<file path="src/rtl/c64_bus_pkg.sv">
// Shared types and constants for the C64 expansion-bus initiator.
package c64_bus_pkg;

  localparam int unsigned ADDR_W_DEF = 16;
  localparam int unsigned DATA_W     = 8;
  localparam int unsigned PORT_BITS  = 3;

  localparam logic [15:0] PORT_DDR_ADDR  = 16'h0000;
  localparam logic [15:0] PORT_DATA_ADDR = 16'h0001;

  localparam int unsigned LORAM  = 0;
  localparam int unsigned HIRAM  = 1;
  localparam int unsigned CHAREN = 2;

  typedef enum logic [2:0] {
    IDLE,
    ARM,
    WAIT_RISE,
    DRIVE,
    ACK
  } state_e;

  // Processor-port pin value: output bits follow data, input bits float high.
  function automatic logic [PORT_BITS-1:0] port_pins(input logic [PORT_BITS-1:0] ddr,
                                                     input logic [PORT_BITS-1:0] pdata);
    logic [PORT_BITS-1:0] pins;
    for (int unsigned i = 0; i < PORT_BITS; i++) begin
      pins[i] = ddr[i] ? pdata[i] : 1'b1;
    end
    return pins;
  endfunction

endpackage

</file>
<file path="src/rtl/c64_bus_initiator_if.sv">
// Request/acknowledge handshake between the fast CPU side and the bus initiator.
interface c64_bus_initiator_if #(
  parameter int unsigned ADDR_W = 16
);
  logic              req;
  logic              req_rw;
  logic [ADDR_W-1:0] req_addr;
  logic [7:0]        req_wdata;
  logic              ack;
  logic [7:0]        rd_data;
  logic              busy;

  modport master (
    output req, req_rw, req_addr, req_wdata,
    input  ack, rd_data, busy
  );

  modport slave (
    input  req, req_rw, req_addr, req_wdata,
    output ack, rd_data, busy
  );
endinterface

</file>
<file path="src/rtl/c64_phi_sync.sv">
// N-stage synchroniser for an asynchronous C64 signal with edge detect.
module c64_phi_sync #(
  parameter int unsigned N       = 2,
  parameter logic        RST_VAL = 1'b0
) (
  input  logic clk,
  input  logic rst_n,
  input  logic d,
  output logic level,
  output logic rise_c,
  output logic fall_c
);

  // sh_q[N-1] is the synchronised level, sh_q[N] the previous synced sample.
  logic [N:0] sh_q;
  logic [N:0] sh_d;

  // Shift the raw input through the chain.
  always_comb begin
    sh_d = {sh_q[N-1:0], d};
  end

  // Synchroniser flops.
  always_ff @(posedge clk) begin
    if (!rst_n) sh_q <= {(N + 1){RST_VAL}};
    else        sh_q <= sh_d;
  end

  assign level  = sh_q[N-1];
  assign rise_c =  sh_q[N-1] & ~sh_q[N];
  assign fall_c = ~sh_q[N-1] &  sh_q[N];

endmodule

</file>
<file path="src/rtl/c64_bus_initiator.sv">
// Runs one C64 expansion-bus cycle per request and shadows the 6510 processor port.
module c64_bus_initiator
  import c64_bus_pkg::*;
#(
  parameter int unsigned SYNC_STAGES = 2,
  parameter int unsigned ADDR_W      = ADDR_W_DEF
) (
  input  logic                      clk,
  input  logic                      _reset,
  c64_bus_initiator_if.slave        rq,
  input  logic                      phi0,
  input  logic                      c64_rdy,
  input  logic [DATA_W-1:0]         bus_din,
  output logic [ADDR_W-1:0]         bus_addr,
  output logic [DATA_W-1:0]         bus_dout,
  output logic                      bus_r_w,
  output logic                      bus_oe,
  output logic                      bus_doe,
  output logic                      _loram,
  output logic                      _hiram,
  output logic                      _charen
);

  localparam int unsigned DL_DEPTH = SYNC_STAGES + 1;

  state_e state_q, state_d;

  logic phi0_s, phi0_rise_c, phi0_fall_c;
  logic rdy_s, rdy_rise_unused, rdy_fall_unused;

  logic [DL_DEPTH-1:0][DATA_W-1:0] din_dl_q, din_dl_d;
  logic [DL_DEPTH-1:0]             rdy_dl_q, rdy_dl_d;
  logic [DATA_W-1:0]               din_old_c;
  logic                            rdy_old_c;
  logic                            retry_c;

  logic [ADDR_W-1:0]    bus_addr_q, bus_addr_d;
  logic [DATA_W-1:0]    bus_dout_q, bus_dout_d;
  logic                 rw_q, rw_d;
  logic                 bus_r_w_q, bus_r_w_d;
  logic                 bus_oe_q, bus_oe_d;
  logic                 bus_doe_q, bus_doe_d;
  logic                 ack_q, ack_d;
  logic                 busy_q, busy_d;
  logic [DATA_W-1:0]    rd_data_q, rd_data_d;
  logic [DATA_W-1:0]    ddr_q, ddr_d;
  logic [DATA_W-1:0]    pdata_q, pdata_d;
  logic [PORT_BITS-1:0] pport_q, pport_d;

  c64_phi_sync #(.N(SYNC_STAGES), .RST_VAL(1'b0)) u_phi0_sync (
    .clk    (clk),
    .rst_n  (_reset),
    .d      (phi0),
    .level  (phi0_s),
    .rise_c (phi0_rise_c),
    .fall_c (phi0_fall_c)
  );

  c64_phi_sync #(.N(SYNC_STAGES), .RST_VAL(1'b1)) u_rdy_sync (
    .clk    (clk),
    .rst_n  (_reset),
    .d      (c64_rdy),
    .level  (rdy_s),
    .rise_c (rdy_rise_unused),
    .fall_c (rdy_fall_unused)
  );

  // Delay line aligning bus data and rdy with the synchronised phi0 fall.
  always_comb begin
    din_dl_d  = {din_dl_q[DL_DEPTH-2:0], bus_din};
    rdy_dl_d  = {rdy_dl_q[DL_DEPTH-2:0], rdy_s};
    din_old_c = din_dl_q[DL_DEPTH-1];
    rdy_old_c = rdy_dl_q[DL_DEPTH-1];
    retry_c   = rw_q & ~rdy_old_c;
  end

  // State register.
  always_ff @(posedge clk) begin
    if (!_reset) state_q <= IDLE;
    else         state_q <= state_d;
  end

  // Next-state logic.
  always_comb begin
    state_d = state_q;
    case (state_q)
      IDLE:      if (rq.req)      state_d = ARM;
      ARM:       if (!phi0_s)     state_d = WAIT_RISE;
      WAIT_RISE: if (phi0_rise_c) state_d = DRIVE;
      DRIVE:     if (phi0_fall_c) state_d = retry_c ? ARM : ACK;
      ACK:                        state_d = IDLE;
      default:                    state_d = IDLE;
    endcase
  end

  // Output/datapath next values; everything below lands in a flop.
  always_comb begin
    bus_addr_d = bus_addr_q;
    bus_dout_d = bus_dout_q;
    rw_d       = rw_q;
    bus_r_w_d  = bus_r_w_q;
    bus_oe_d   = bus_oe_q;
    bus_doe_d  = bus_doe_q;
    ack_d      = 1'b0;
    rd_data_d  = rd_data_q;
    ddr_d      = ddr_q;
    pdata_d    = pdata_q;
    case (state_q)
      IDLE: begin
        if (rq.req) begin
          bus_addr_d = rq.req_addr;
          bus_dout_d = rq.req_wdata;
          rw_d       = rq.req_rw;
        end
      end
      WAIT_RISE: begin
        if (phi0_rise_c) begin
          bus_oe_d  = 1'b1;
          bus_r_w_d = rw_q;
          bus_doe_d = ~rw_q;
        end
      end
      DRIVE: begin
        if (phi0_fall_c) begin
          bus_oe_d  = 1'b0;
          bus_doe_d = 1'b0;
          bus_r_w_d = 1'b1;
          if (!retry_c) begin
            ack_d = 1'b1;
            if (rw_q) rd_data_d = din_old_c;
          end
        end
      end
      ACK: begin
        if (!rw_q) begin
          if (bus_addr_q == ADDR_W'(PORT_DDR_ADDR))  ddr_d   = bus_dout_q;
          if (bus_addr_q == ADDR_W'(PORT_DATA_ADDR)) pdata_d = bus_dout_q;
        end
      end
      default: ;
    endcase
    busy_d  = (state_d != IDLE);
    pport_d = port_pins(ddr_d[PORT_BITS-1:0], pdata_d[PORT_BITS-1:0]);
  end

  // Datapath and output registers.
  always_ff @(posedge clk) begin
    if (!_reset) begin
      din_dl_q   <= '0;
      rdy_dl_q   <= '1;
      bus_addr_q <= '0;
      bus_dout_q <= '0;
      rw_q       <= 1'b1;
      bus_r_w_q  <= 1'b1;
      bus_oe_q   <= 1'b0;
      bus_doe_q  <= 1'b0;
      ack_q      <= 1'b0;
      busy_q     <= 1'b0;
      rd_data_q  <= '0;
      ddr_q      <= '0;
      pdata_q    <= '0;
      pport_q    <= '1;
    end else begin
      din_dl_q   <= din_dl_d;
      rdy_dl_q   <= rdy_dl_d;
      bus_addr_q <= bus_addr_d;
      bus_dout_q <= bus_dout_d;
      rw_q       <= rw_d;
      bus_r_w_q  <= bus_r_w_d;
      bus_oe_q   <= bus_oe_d;
      bus_doe_q  <= bus_doe_d;
      ack_q      <= ack_d;
      busy_q     <= busy_d;
      rd_data_q  <= rd_data_d;
      ddr_q      <= ddr_d;
      pdata_q    <= pdata_d;
      pport_q    <= pport_d;
    end
  end

  assign bus_addr   = bus_addr_q;
  assign bus_dout   = bus_dout_q;
  assign bus_r_w    = bus_r_w_q;
  assign bus_oe     = bus_oe_q;
  assign bus_doe    = bus_doe_q;
  assign rq.ack     = ack_q;
  assign rq.rd_data = rd_data_q;
  assign rq.busy    = busy_q;
  assign _loram     = pport_q[LORAM];
  assign _hiram     = pport_q[HIRAM];
  assign _charen    = pport_q[CHAREN];

endmodule

</file>
<file path="src/flat_wrapper.sv">
// flat-port wrapper written by rule: the top's interface ports become plain ports
module c64_bus_initiator_flat import c64_bus_pkg::*;
#(
  parameter int unsigned SYNC_STAGES = 2,
  parameter int unsigned ADDR_W      = ADDR_W_DEF
)
  (clk, _reset, phi0, c64_rdy, bus_din, bus_addr, bus_dout, bus_r_w, bus_oe, bus_doe, _loram, _hiram, _charen, rq_req, rq_req_rw, rq_req_addr, rq_req_wdata, rq_ack, rq_rd_data, rq_busy);
  c64_bus_initiator_if #(.ADDR_W(ADDR_W)) rq_i ();
  input  logic clk;
  input  logic _reset;
  input  logic phi0;
  input  logic c64_rdy;
  input  logic [DATA_W-1:0] bus_din;
  output logic [ADDR_W-1:0] bus_addr;
  output logic [DATA_W-1:0] bus_dout;
  output logic bus_r_w;
  output logic bus_oe;
  output logic bus_doe;
  output logic _loram;
  output logic _hiram;
  output logic _charen;
  input wire logic [$bits(rq_i.req)-1:0] rq_req;
  input wire logic [$bits(rq_i.req_rw)-1:0] rq_req_rw;
  input wire logic [$bits(rq_i.req_addr)-1:0] rq_req_addr;
  input wire logic [$bits(rq_i.req_wdata)-1:0] rq_req_wdata;
  output wire logic [$bits(rq_i.ack)-1:0] rq_ack;
  output wire logic [$bits(rq_i.rd_data)-1:0] rq_rd_data;
  output wire logic [$bits(rq_i.busy)-1:0] rq_busy;
  assign rq_i.req = rq_req;
  assign rq_i.req_rw = rq_req_rw;
  assign rq_i.req_addr = rq_req_addr;
  assign rq_i.req_wdata = rq_req_wdata;
  assign rq_ack = rq_i.ack;
  assign rq_rd_data = rq_i.rd_data;
  assign rq_busy = rq_i.busy;
  c64_bus_initiator #(.SYNC_STAGES(SYNC_STAGES), .ADDR_W(ADDR_W)) u_core (.clk(clk), ._reset(_reset), .rq(rq_i), .phi0(phi0), .c64_rdy(c64_rdy), .bus_din(bus_din), .bus_addr(bus_addr), .bus_dout(bus_dout), .bus_r_w(bus_r_w), .bus_oe(bus_oe), .bus_doe(bus_doe), ._loram(_loram), ._hiram(_hiram), ._charen(_charen));
endmodule
</file>
<file path="config.mk">
export PLATFORM = ihp-sg13g2
export DESIGN_NAME = c64_bus_initiator_flat
export DESIGN_NICKNAME = d
export VERILOG_FILES = /design/src/rtl/c64_bus_pkg.sv /design/src/rtl/c64_bus_initiator_if.sv /design/src/rtl/c64_phi_sync.sv /design/src/rtl/c64_bus_initiator.sv /design/src/flat_wrapper.sv
export SDC_FILE = /design/constraint.sdc
export NUM_CORES = 1
export LEC_CHECK = 0
export BUFFER_PORTS_ARGS = -buffer_cell sg13g2_buf_2
export CAP_MARGIN = 15
export CORE_ASPECT_RATIO = 1.2
export CORE_MARGIN = 24
export CORE_UTILIZATION = 25
export CTS_CLUSTER_DIAMETER = 50
export DETAILED_ROUTE_END_ITERATION = 6
export HOLD_SLACK_MARGIN = 0.05
export SKIP_LAST_GASP = 1
export SLEW_MARGIN = 5
export SYNTH_ARGS = -nofsm -noshare
export SYNTH_HDL_FRONTEND = slang
export SYNTH_SLANG_ARGS = --single-unit
</file>
<file path="constraint.sdc">
create_clock -name clk -period 1.5 [get_ports clk]
set_input_delay 0.225 -clock clk [delete_from_list [all_inputs] [get_ports clk]]
set_output_delay 0.225 -clock clk [all_outputs]
set_load 0.03 [all_outputs]
</file>
* Yosys cells after proc, flatten, opt, wreduce, memory -nomap -nowiden
Cells that the tools add are included.
Storage, ports and cells: flip-flop bits (word level) 82, input bits 38, output and inout port bits 40, logic and storage cells 68
Cells by class: equal/unequal tests 7, muxes and demuxes 21, bitwise logic cells 8, reductions and logical operators 11
Operators by type and width (count):
- 3-bit 2-to-1 mux | 11
- 16-bit by 1-bit equality test with 1-bit output, second input constant | 1
- 16-bit zero test | 1
- 3-bit one-hot mux with 4 select lines | 1
- 2-bit AND reduction | 4
- 3-bit by 2-bit equality test with 1-bit output, second input constant | 2
- 1-bit 2-to-1 mux | 6
- 1-bit one-hot mux with 2 select lines | 3
- 3-bit AND reduction | 2
- 1-bit inverter | 5
- 2-bit by 1-bit inequality test with 1-bit output, second input constant | 2
- 4-bit AND reduction | 1
- 1-bit bitwise AND | 3
- 3-bit by 1-bit equality test with 1-bit output, second input constant | 1
- 3-bit equality test, second input constant | 1
- 3-bit zero test | 1
- 3-bit nonzero test | 1
- 2-bit nonzero test | 1

* Depth between registers and ports, before layout
Gate-level depths: netlist of run 1.
word-level depth 6, gate-level depth with buffers 6

* Hierarchy
From an unflattened synthesis of run 1, not the netlist that was laid out.
Second synthesis, totals: cells, all modules 297, area, all modules 6424.6 um2
By module, submodules not included:
- c64_bus_initiator | times used 1, cells an instance 279, area each 6011.0 um2, seq. area each 3772.1 um2
- c64_phi_sync | times used 2, cells an instance 9, area each 206.8 um2, seq. area each 147.0 um2

* Worst setup path before layout of run 1
Ideal clock, no wire load.
path kind register to register, start reg u_core.bus_addr_q[12], in the netlist u_core.bus_addr[12], end reg u_core.ddr_q[0], data arrival time 1.002 ns, setup slack 0.377 ns, stages on the path, launching flop included 5, path buffers 0, period minus slack after synthesis 1.123 ns, path through dfrbpq_1 > nor4_2 > nand4_1 > nor3_2 > mux2_1
Between the ends: word-level cells in the longest chain between the ends 4
RTL lines:
- start, declared | line c64_bus_initiator.sv:37 | logic [ADDR_W-1:0] bus_addr_q, bus_addr_d;
- start signal, assigned | line c64_bus_initiator.sv:166 | bus_addr_q <= bus_addr_d;
- 16-bit zero test | line c64_bus_initiator.sv:136 | if (bus_addr_q == ADDR_W'(PORT_DDR_ADDR)) ddr_d = bus_dout_q;
- 3-bit 2-to-1 mux | line c64_bus_initiator.sv:136
- 3-bit 2-to-1 mux | line c64_bus_initiator.sv:135 | if (!rw_q) begin
- 3-bit 2-to-1 mux | line c64_bus_initiator.sv:108 | case (state_q)
- end signal, assigned | line c64_bus_initiator.sv:175 | ddr_q <= ddr_d;
- end, declared | line c64_bus_initiator.sv:46 | logic [DATA_W-1:0] ddr_q, ddr_d;
No other way between the ends. A chain may end at the register's enable or synchronous reset.

* Worst setup path in the final report of run 1
start reg u_core.bus_addr_q[12], in the netlist u_core.bus_addr[12], end reg u_core.ddr_q[1]
The elaborated chain is that of the path after synthesis.

==> results by group, run 1 <==
Run status
  – Status: complete, but fails checks
  – Failing checks: max-fanout violations

Global route
  – Vias in the first global route: 2539
  – First-pass GRT wire length: 16.9 mm
  – Largest net degree at the start of global routing: 17
  – Grt ovf: 0
  – Initial antenna violation count: 0
  – Total track usage: 3.73%

Place
  – Placer congestion estimate: 0.547
  – DPL Wire Length: 8.83 mm
  – Buffers on Ports: 77

Synthesis
  – Top cell type by total area after synthesis: dfrbpq_1
  – Synthesized instance count: 283
  – Distinct cells, synth: 27
  – Syn Area/Cell: 21.8 sq um
  – Primary FF master, synth: dfrbpq_1
  – Post-synthesis instance area: 0.00617 sq mm
  – Number of synthesis warnings: 1
  – Sequential area share after synthesis: 65.1%
  – Area contributors post-synth: dfrbpq_1 65%, mux2_1 10%, and2_1 8.4%
  – Top cell type's share of synthesized area: 65.1%
  – Flops & latches, synth: 82

Timing
  – Final setup viols: 0
  – Final-report max-slew violation count: 0
  – Max-fanout violation count: 1
  – Slew headroom: 89.0%
  – Setup Skew: 0.00360 ns
  – Final Hold Fails: 0
  – Setup TNS: 0 ns
  – Fmax: 812 MHz
  – Slew at the pin closest to its max-slew limit: 0.276 ns
  – Min Tclk post-route: 1.23 ns
  – Period utilization: 82.1%
  – Unrepaired setup endpoints after global routing: false

Clock tree
  – CTS tree: built
  – CTS root buf: buf_8
  – CTS Buf Count: 17
  – Clock Path Buffers: 2
  – Post-CTS sizing: 0
  – Clock Sinks: 82
  – H-tree depth: 4
  – Setup bufs post-CTS: 0
  – Cts hold-fix bufs: 0
  – Worst skew pair latency: 0.29 ns
  – Clk slew on worst S/H paths: 0.03 ns

Pwr
  – Cell area power density: 686 mW/mm^2
  – Leak: 1020 nW
  – Maximum vdd drop: 7370 uV

Cells and area
  – # diodes: 0
  – Area Growth Syn to Fin: 35.4%
  – Final Util: 35.1%
  – Final nets: 508
  – Share of layout cells above drive strength 1: 21.0%
  – Commonest cells after routing, fill and taps aside: 82 x dfrbpq_1, 82 x tiehi, 79 x buf_2

Route
  – DRT iter0 DRCs: 82
  – DR WL/cell: 22.8 microns
  – Antenna viol nets, final: 0
  – DR vias/cell: 4.65
  – Via Count: 2240
  – Final wirelength: 11.0 mm
  – First-pass iteration count of the detailed router: 4
  – DRC: 0

Floorplanning
  – # rows: 44
  – Starting Density: 25.9%
  – Tap cells: 0
  – Chip width: 191 microns
  – Die Footprint: 0.0421 sq mm
  – Die Height: 220 microns
  – I/O pins: 78
  – Core footprint: 0.0238 sq mm

Worst setup path
  – Reg-to-Reg Start: u_core.bus_addr[12]
  – Worst Setup End Kind: flip-flop
  – Worst reg2reg path depth: 4
  – Crit path required time: 1.68 ns
  – CP max FO: 3
  – Startpoint type of the worst setup path: flip-flop
  – Worst R2R End: u_core.ddr_q[1]
  – Critical Path AT: 1.41 ns
  – Critical path type: flip-flop to flip-flop
  – Reg-to-reg slack, setup: 0.27 ns

Job
  – Max-cap violations: 0

Hold path
  – Hold Path Depth: 2
  – Hold Path Class: input pin to flip-flop
  – Hold Crit Start: bus_din[2]
  – Hold Path End: u_core.din_dl_d[10]
## layer usage
layer	GRT usage [%]	vias to the layer above	part of all wire, %	routed length [microns]
Metal1	-	1323	-	-
Metal3	5.98	8	44	4850
Metal2	9.29	909	56	6100
Metal4	0	0	0.30	33
Metal5	0	-	0	0
## synth_stat cells (2+ instances only)
| cell type | count |
|---|---|
| nor2_1 | 6 |
| nor3_1 | 5 |
| and4_1 | 2 |
| nand4_1 | 2 |
| nand3b_1 | 2 |
| nor2b_1 | 2 |
| dfrbpq_1 | 82 |
| nor3_2 | 2 |
| nand2_1 | 12 |
| buf_2 | 4 |
| buf_1 | 9 |
| inv_1 | 8 |
| nor4_1 | 4 |
| and2_1 | 57 |
| o21ai_1 | 6 |
| and3_1 | 4 |
| nor4_2 | 2 |
| a21oi_1 | 13 |
| nand2b_1 | 20 |
| mux2_1 | 34 |
## cells by family (layout without fill, tap and decap cells)
kind of cell,count (synthesis),count (layout),synth area share [%]
simple gates,125,125,19.4
flops,82,82,65.1
mux,34,34,10.0
buf+inv,21,139,2.35
compound gates,20,20,3.03
other cells,1,82,0.118
## flip-flops by register name, indices dropped and copies added (netlist names), 2 cells and up
| name | count |
|---|---|
| u_core.bus_addr | 16 |
| u_core.bus_dout | 8 |
| u_core.ddr_q | 3 |
| u_core.din_dl_d | 16 |
| u_core.din_old_c | 8 |
| u_core.pdata_q | 3 |
| u_core.pport_q | 3 |
| u_core.rdy_dl_q | 3 |
| u_core.rq.rd_data | 8 |
| u_core.state_q | 3 |
| u_core.u_phi0_sync.sh_q | 3 |
| u_core.u_rdy_sync.sh_q | 2 |
## power breakdown
group	total, mW	switching (mW)	internal [mW]
clock	2.33	0.708	1.62
combinational	0.334	0.176	0.158
sequential	3.06	0.0336	3.03
## through the flow
stage	instance area, sq um	power (mW)	std cells	hold slack (ns)	worst slack (ns)
after floorplan	6760	3.31	364	0.249	0.377
after global placement	7520	3.42	451	0.251	0.328
after detailed placement	7520	3.43	451	0.252	0.265
after CTS	8350	5.80	482	0.0639	0.263
after global routing	8350	5.92	482	0.0579	0.187
final	8350	5.73	482	0.0827	0.268
## how the worst max path moves through the flow
stage	startpoint	end	cells past startpoint
2_1_floorplan	u_core.bus_addr[12]	u_core.ddr_q[0]	4
3_3_place_gp	u_core.bus_addr[12]	u_core.pdata_q[0]	4
3_5_place_dp	u_core.bus_addr[12]	u_core.pdata_q[0]	4
4_1_cts	u_core.bus_addr[12]	u_core.pdata_q[0]	4
5_1_grt	u_core.bus_addr[12]	u_core.pdata_q[0]	4
6_report	u_core.bus_addr[12]	u_core.ddr_q[1]	4
## area by class of cell
class,count,area (sq um)
Multi-Input combinational cell,179,2000
Tie cell,82,595
Sequential cell,82,4020
Clock buffer,17,749
Inverter,8,43.5
Fill cell,1499,15400
Timing Repair Buffer,100,869
Clock inverter,14,76.2
## critical path, stage by stage, from the launching register on
cell and delay (ns):
dfrbpq_1 0.20, nor4_2 0.23, nand4_1 0.27, nor3_2 0.21, mux2_1 0.21
No activity file was read; power rests on OpenSTA's default activity.
==> run 2, diff against run 1 <==
- ABC_AREA: not set -> 1
- clock period: 1.5 -> 1.1 ns (I/O delays scaled with it)
==> run 2 against run 1 <==
Against the previous run: the run still ends with max-fanout violations unresolved; wire length rose by 6.1%; utilization rose by 1.0 points; clock power up 36%; worst hold slack lost 0.0082 ns; synthesized cell count rose by 19%; area after synthesis decreased by 2.5%; global-route usage increased by 0.25 points; final area up 1.8%; clock skew increased by 0.0050 ns; setup slack got worse by 0.20 ns; sequential power rose by 38%; critical endpoint is now u_core.bus_addr[12].
==> results by group, run 2 <==
Synthesis
  – Post-synth top cells: 82 x dfrbpq_1, 63 x inv_1, 45 x nand2_1, 38 x o21ai_1, 36 x a21oi_1 (was 82 x dfrbpq_1, 57 x and2_1, 34 x mux2_1, 20 x nand2b_1, 13 x a21oi_1)
  – Primary FF master, synth: dfrbpq_1 (unchanged)
  – Dominant cell by count in the synthesized netlist: dfrbpq_1 (unchanged)
  – Flops & latches, synth: 82 (unchanged)
  – Distinct cells, synth: 23 (was 27)
  – Top cell type's share of synthesized area: 66.8% (was 65.1%)
  – Sequential area share after synthesis: 66.8% (was 65.1%)
  – Syn Area/Cell: 17.8 sq um (was 21.8 sq um)
  – Post-synthesis instance area: 0.00602 sq mm (was 0.00617 sq mm)
  – Number of synthesis warnings: 1 (unchanged)
  – Top cell type by total area after synthesis: dfrbpq_1 (unchanged)
  – Synthesized instance count: 338 (was 283)
  – Area contributors post-synth: dfrbpq_1 67%, o21ai_1 5.7%, inv_1 5.7% (was dfrbpq_1 65%, mux2_1 10%, and2_1 8.4%)

Floorplanning
  – Chip width: 190 microns (was 191 microns)
  – I/O pins: 78 (unchanged)
  – Tap cells: 0 (unchanged)
  – Starting Density: 25.5% (was 25.9%)
  – # rows: 44 (unchanged)
  – Core footprint: 0.0236 sq mm (was 0.0238 sq mm)
  – Die Height: 218 microns (was 220 microns)
  – Die Footprint: 0.0413 sq mm (was 0.0421 sq mm)

Clock tree
  – CTS Buf Count: 17 (unchanged)
  – Clock Sinks: 82 (unchanged)
  – Worst skew pair latency: 0.30 ns (was 0.29 ns)
  – CTS root buf: buf_8 (unchanged)
  – CTS tree: built (unchanged)
  – Clk slew on worst S/H paths: 0.03 ns (about the same)
  – Clock Path Buffers: 2 (unchanged)
  – H-tree depth: 4 (unchanged)

Cells and area
  – Area Growth Syn to Fin: 41.3% (was 35.4%)
  – Share of layout cells above drive strength 1: 22.1% (was 21.0%)
  – Final nets: 586 (was 508)
  – Final Util: 36.1% (was 35.1%)
  – Most common cell after layout, fill and taps aside: buf_2
  – Commonest cells after routing, fill and taps aside: 83 x buf_2, 82 x tiehi, 79 x dfrbpq_1 (was 82 x dfrbpq_1, 82 x tiehi, 79 x buf_2)
  – # diodes: 0 (unchanged)

Pwr
  – Cell area power density: 935 mW/mm^2 (was 686 mW/mm^2)
  – Total power: 7.95 mW (was 5.73 mW)
  – Leak: 985 nW (was 1020 nW)
  – Maximum vdd drop: 12500 uV (was 7370 uV)

Timing
  – Period utilization: 94.0% (was 82.1%)
  – Min Tclk post-route: 1.03 ns (was 1.23 ns)
  – Slew at the pin closest to its max-slew limit: 0.172 ns (was 0.276 ns)
  – Final setup viols: 0 (unchanged)
  – Slew headroom: 93.1% (was 89.0%)
  – Setup Skew: 0.00859 ns (was 0.00360 ns)
  – Final-report max-slew violation count: 0 (unchanged)
  – Max-fanout violation count: 1 (unchanged)
  – Hold_ws: 0.0745 ns (was 0.0827 ns)
  – Setup TNS: 0 ns (unchanged)
  – Final Hold Fails: 0 (unchanged)
  – Fmax: 967 MHz (was 812 MHz)
  – Unrepaired setup endpoints after global routing: true (was false)

Global route
  – Largest net degree at the start of global routing: 17 (unchanged)
  – Grt ovf: 0 (unchanged)
  – First-pass GRT wire length: 17.9 mm (was 16.9 mm)
  – Total track usage: 3.98% (was 3.73%)
  – Initial antenna violation count: 0 (unchanged)
  – Vias in the first global route: 2632 (was 2539)

Route
  – DR WL/cell: 20.8 microns (was 22.8 microns)
  – Antenna viol nets, final: 0 (unchanged)
  – First-pass iteration count of the detailed router: 4 (unchanged)
  – Via Count: 2486 (was 2240)
  – Final wirelength: 11.7 mm (was 11.0 mm)
  – DR vias/cell: 4.44 (was 4.65)
  – DRT iter0 DRCs: 103 (was 82)
  – DRC: 0 (unchanged)

Job
  – Max-cap violations: 0 (unchanged)

Hold path
  – Hold Path Depth: 3 (was 2)
  – Hold Path Class: input pin to flip-flop (unchanged)

Worst setup path
  – Worst Setup End Kind: flip-flop (unchanged)
  – CP max FO: 8 (was 3)
  – Crit path required time: 1.26 ns (was 1.68 ns)
  – Critical path capture point: u_core.bus_addr[12] (was u_core.ddr_q[1])
  – Reg-to-Reg Start: u_core.state_q[0] (was u_core.bus_addr[12])
  – Reg-to-reg slack, setup: 0.07 ns (was 0.27 ns)
  – Critical path type: flip-flop to flip-flop (unchanged)
  – Critical Path Start: u_core.state_q[0] (was u_core.bus_addr[12])
  – Critical Path AT: 1.20 ns (was 1.41 ns)
  – Worst R2R End: u_core.bus_addr[12] (was u_core.ddr_q[1])
  – Worst reg2reg path depth: 7 (was 4)
  – Startpoint type of the worst setup path: flip-flop (unchanged)

Run status
  – Status: complete, but fails checks (unchanged)
  – Failing checks: max-fanout violations (unchanged)

Place
  – Placer congestion estimate: 0.496 (was 0.547)
  – DPL Wire Length: 9.08 mm (was 8.83 mm)
  – Buffers on Ports: 77 (unchanged)
## run 2: changes by cell type after synthesis, sizes merged, moves of 24 or more
cell   delta
inv      +59
and2     -54
nand2    +37
mux2     -34
o21ai    +32
a21oi    +24
## run 2: cell families (layout without fill, tap and decap cells)
logic type             count (synthesis)  count (layout)  share of synthesized area (%)
other                                  1              82                          0.121
AO/OA/AOI/OAI                         75              75                           11.4
AND/OR/NAND/NOR                       99              99                           13.3
buffers and inverters                 81             222                           8.38
flip-flops                            82              82                           66.8
## run 2: how the worst min path moves through the flow
stage / end / start
floorplan: u_core.din_dl_d[16] / u_core.din_dl_d[8]
global placement: u_core.din_dl_d[20] / u_core.din_dl_d[12]
detailed placement: u_core.din_dl_d[17] / u_core.din_dl_d[9]
CTS: u_core.bus_addr[9] / rq_req_addr[9]
global route: u_core.bus_addr[5] / rq_req_addr[5]
finish: u_core.bus_dout[7] / _reset
## run 2: cell type report
class / instances / area (sq um)
Fill cell: 1540 / 15000
Clock inverter: 14 / 76.2
Multi-Input combinational cell: 174 / 1510
Timing Repair Buffer: 124 / 1170
Clock buffer: 17 / 749
Inverter: 67 / 383
Sequential cell: 82 / 4020
Tie cell: 82 / 595
## run 2: worst max-delay path: stages, from the launching register on
cell and delay, ns:
dfrbpq_2 0.20, buf_1 0.08, nor2b_1 0.08, nand2_1 0.13, buf_4 0.14, buf_2 0.12, buf_1 0.09, a21oi_1 0.08
## run 2: layer usage
layer / global-route usage [%] / wire length, microns
Metal4: 0 / 73
Metal5: 0 / 0
Metal3: 5.39 / 4270
Metal2: 11.2 / 7310
## run 2: report_power, final
| group | internal, mW | switching, mW |
|---|---|---|
| logic | 0.207 | 0.331 |
| clock network | 2.21 | 0.971 |
| registers | 4.17 | 0.0547 |
| total | 6.59 | 1.36 |
## run 2: repair_timing
| item | in CTS | in global routing |
|---|---|---|
| hold buffers | 10 | 0 |
| gates resized for setup | 0 | 8 |
| endpoints found under the hold margin | 10 | 0 |
| setup buffers | 2 | 5 |
| pin swaps | 1 | 4 |
| endpoints found under the setup margin | 1 | 10 |
| gates cloned | 0 | 0 |
## run 2: metrics by stage
step           area, sq um  cells  setup slack (ns)
2_1_floorplan         6600    419             0.116
3_3_place_gp          7440    512            0.0420
3_5_place_dp          7440    512            0.0163
4_1_cts               8440    555            0.0104
5_1_grt               8500    560           -0.0581
6_report              8500    560            0.0661
==> run 3, diff against run 2 <==
- CORE_UTILIZATION: 25 -> 48
- PLACE_DENSITY: not set -> 0.77
==> run 3 against run 2 <==
Against the previous run: the run still ends with max-fanout violations unresolved; utilization is 36 points higher; largest cell class unchanged; final area increased by 0.66%; clock-buffer cell count is the same; first-iteration DRC count is 84% higher; non-clock buffer count grew 17; sequential share of layout area fell by 0.14 points.
==> results by group, run 3 (synthesis results as in run 2) <==
Clock tree
  – CTS tree: built (unchanged)
  – CTS root buf: buf_4 (was buf_8)
  – Clock Sinks: 82 (unchanged)
  – CTS Buf Count: 17 (unchanged)
  – H-tree depth: 4 (unchanged)
  – Clk slew on worst S/H paths: 0.03 ns (about the same)
  – Clock Path Buffers: 2 (unchanged)
  – Worst skew pair latency: 0.33 ns (was 0.30 ns)

Route
  – DR WL/cell: 19.5 microns (was 20.8 microns)
  – DRT iter0 DRCs: 190 (was 103)
  – Antenna viol nets, final: 0 (unchanged)
  – Wire length on Metal3: 4.29 mm (was 4.27 mm)
  – Top Layer Used: Metal4 (unchanged)
  – Via Count: 2667 (was 2486)
  – DR vias/cell: 4.62 (was 4.44)
  – WL Metal2: 6.75 mm (was 7.31 mm)
  – Final wirelength: 11.3 mm (was 11.7 mm)
  – First-pass iteration count of the detailed router: 4 (unchanged)
  – DR WL Metal4: 215 microns (was 73 microns)
  – DRC: 0 (unchanged)

Timing
  – Unrepaired setup endpoints after global routing: true (unchanged)
  – Final setup viols: 0 (unchanged)
  – Period utilization: 96.7% (was 94.0%)
  – Slew headroom: 92.6% (was 93.1%)
  – Fmax: 940 MHz (was 967 MHz)
  – Min Tclk post-route: 1.06 ns (was 1.03 ns)
  – Setup Skew: 0.00492 ns (was 0.00859 ns)
  – Final Hold Fails: 0 (unchanged)
  – Max-fanout violation count: 1 (unchanged)
  – Final-report max-slew violation count: 0 (unchanged)
  – Slew at the pin closest to its max-slew limit: 0.185 ns (was 0.172 ns)
  – Setup TNS: 0 ns (unchanged)

Floorplanning
  – I/O pins: 78 (unchanged)
  – Chip width: 150 microns (was 190 microns)
  – Tap cells: 0 (unchanged)
  – Die Height: 171 microns (was 218 microns)
  – Core footprint: 0.0119 sq mm (was 0.0236 sq mm)
  – # rows: 31 (was 44)
  – Die Footprint: 0.0256 sq mm (was 0.0413 sq mm)
  – Starting Density: 50.5% (was 25.5%)

Hold path
  – Hold Crit Start: rq_req_wdata[5] (was _reset)
  – Hold Path Class: input pin to flip-flop (unchanged)

Cells and area
  – # fillers: 538 (was 1540)
  – Share of layout cells above drive strength 1: 24.1% (was 22.1%)
  – Area Growth Syn to Fin: 42.2% (was 41.3%)
  – Commonest cells after routing, fill and taps aside: 82 x tiehi, 81 x buf_2, 77 x inv_1 (was 83 x buf_2, 82 x tiehi, 79 x dfrbpq_1)
  – Most common cell after layout, fill and taps aside: tiehi (was buf_2)
  – Final nets: 603 (was 586)
  – Final Util: 71.8% (was 36.1%)
  – # diodes: 0 (unchanged)

Worst setup path
  – Startpoint type of the worst setup path: flip-flop (unchanged)
  – Critical path capture point: u_core.pport_q[2] (was u_core.bus_addr[12])
  – Critical path type: flip-flop to flip-flop (unchanged)
  – Reg-to-Reg Start: u_core.state_q[0] (unchanged)
  – Worst Setup End Kind: flip-flop (unchanged)
  – Reg-to-reg slack, setup: 0.04 ns (was 0.07 ns)
  – Worst reg2reg path depth: 9 (was 7)
  – Worst R2R End: u_core.pport_q[2] (was u_core.bus_addr[12])
  – Crit path required time: 1.31 ns (was 1.26 ns)
  – Critical Path Start: u_core.state_q[0] (unchanged)
  – CP max FO: 5 (was 8)
  – Critical Path AT: 1.27 ns (was 1.20 ns)

Place
  – Buffers on Ports: 77 (unchanged)
  – Placer congestion estimate: 0.546 (was 0.496)
  – DPL Wire Length: 8.01 mm (was 9.08 mm)

Global route
  – Vias in the first global route: 2686 (was 2632)
  – Grt ovf: 0 (unchanged)
  – First-pass GRT wire length: 17.4 mm (was 17.9 mm)
  – Total track usage: 6.26% (was 3.98%)
  – Largest net degree at the start of global routing: 17 (unchanged)
  – Initial antenna violation count: 0 (unchanged)

Run status
  – Failing checks: max-fanout violations (unchanged)
  – Status: complete, but fails checks (unchanged)

Pwr
  – Cell area power density: 784 mW/mm^2 (was 935 mW/mm^2)
  – Leak: 270 nW (was 985 nW)
  – Total power: 6.71 mW (was 7.95 mW)
  – Maximum vdd drop: 8780 uV (was 12500 uV)

Job
  – Max-cap violations: 0 (unchanged)
[run 3: worst min-delay path by stage]
| stage | end | depth (start not counted) | slack (ns) |
|---|---|---|---|
| after floorplan | u_core.din_dl_d[16] | 2 | 0.24 |
| after detailed placement | u_core.din_old_c[2] | 2 | 0.24 |
| after CTS | u_core.rw_q | 3 | 0.07 |
| after global routing | u_core.bus_dout[5] | 3 | 0.06 |
| after global placement | u_core.din_old_c[7] | 2 | 0.24 |
| final | u_core.bus_dout[5] | 3 | 0.07 |
[run 3: critical path, stage by stage (launching register included)]
cell and delay, ns:
dfrbpq_2 0.21, inv_4 0.03, nand3_1 0.10, nor2_2 0.07, nand2_2 0.06, nor2b_2 0.11, nand2_2 0.10, buf_8 0.09
o21ai_1 0.11, nand2_1 0.06
[run 3: routing by layer]
metal	GRT usage, %	vias up
Metal1	-	1499
Metal2	17.0	1128
Metal3	8.78	40
Metal4	0.215	0
Metal5	0	-
[run 3: power by group]
group | switching, mW | internal [mW]
Clock | 0.757 | 1.13
Combinational | 0.343 | 0.249
Sequential | 0.0557 | 4.17
[run 3: layout make-up]
| type | instances | area (sq um) | share of cell area (%) |
|---|---|---|---|
| clock inverter | 14 | 76.2 | 0.890 |
| clock buffer | 17 | 392 | 4.58 |
| timing repair buffer | 141 | 1550 | 18.1 |
| tie | 82 | 595 | 6.95 |
| sequential | 82 | 4040 | 47.2 |
| inverter | 67 | 383 | 4.47 |
| multi-input combinational | 174 | 1530 | 17.9 |
[run 3: through the flow]
step / std cells / setup WS, ns / hold slack, ns / instance area (sq um)
2_1_floorplan: 419 / 0.116 / 0.241 / 6600
3_5_place_dp: 508 / 0.0335 / 0.244 / 7430
6_report: 577 / 0.0358 / 0.0682 / 8560
5_1_grt: 577 / -0.0529 / 0.0565 / 8560
4_1_cts: 573 / 0.0233 / 0.0674 / 8450
3_3_place_gp: 507 / 0.0757 / 0.243 / 7420
[run 3: repair_timing]
action | in CTS | in global routing
endpoints found under the hold margin | 33 | 0
endpoints found under the setup margin | 0 | 27
setup buffers | 0 | 4
hold buffers | 34 | 0
resized for setup | 0 | 23
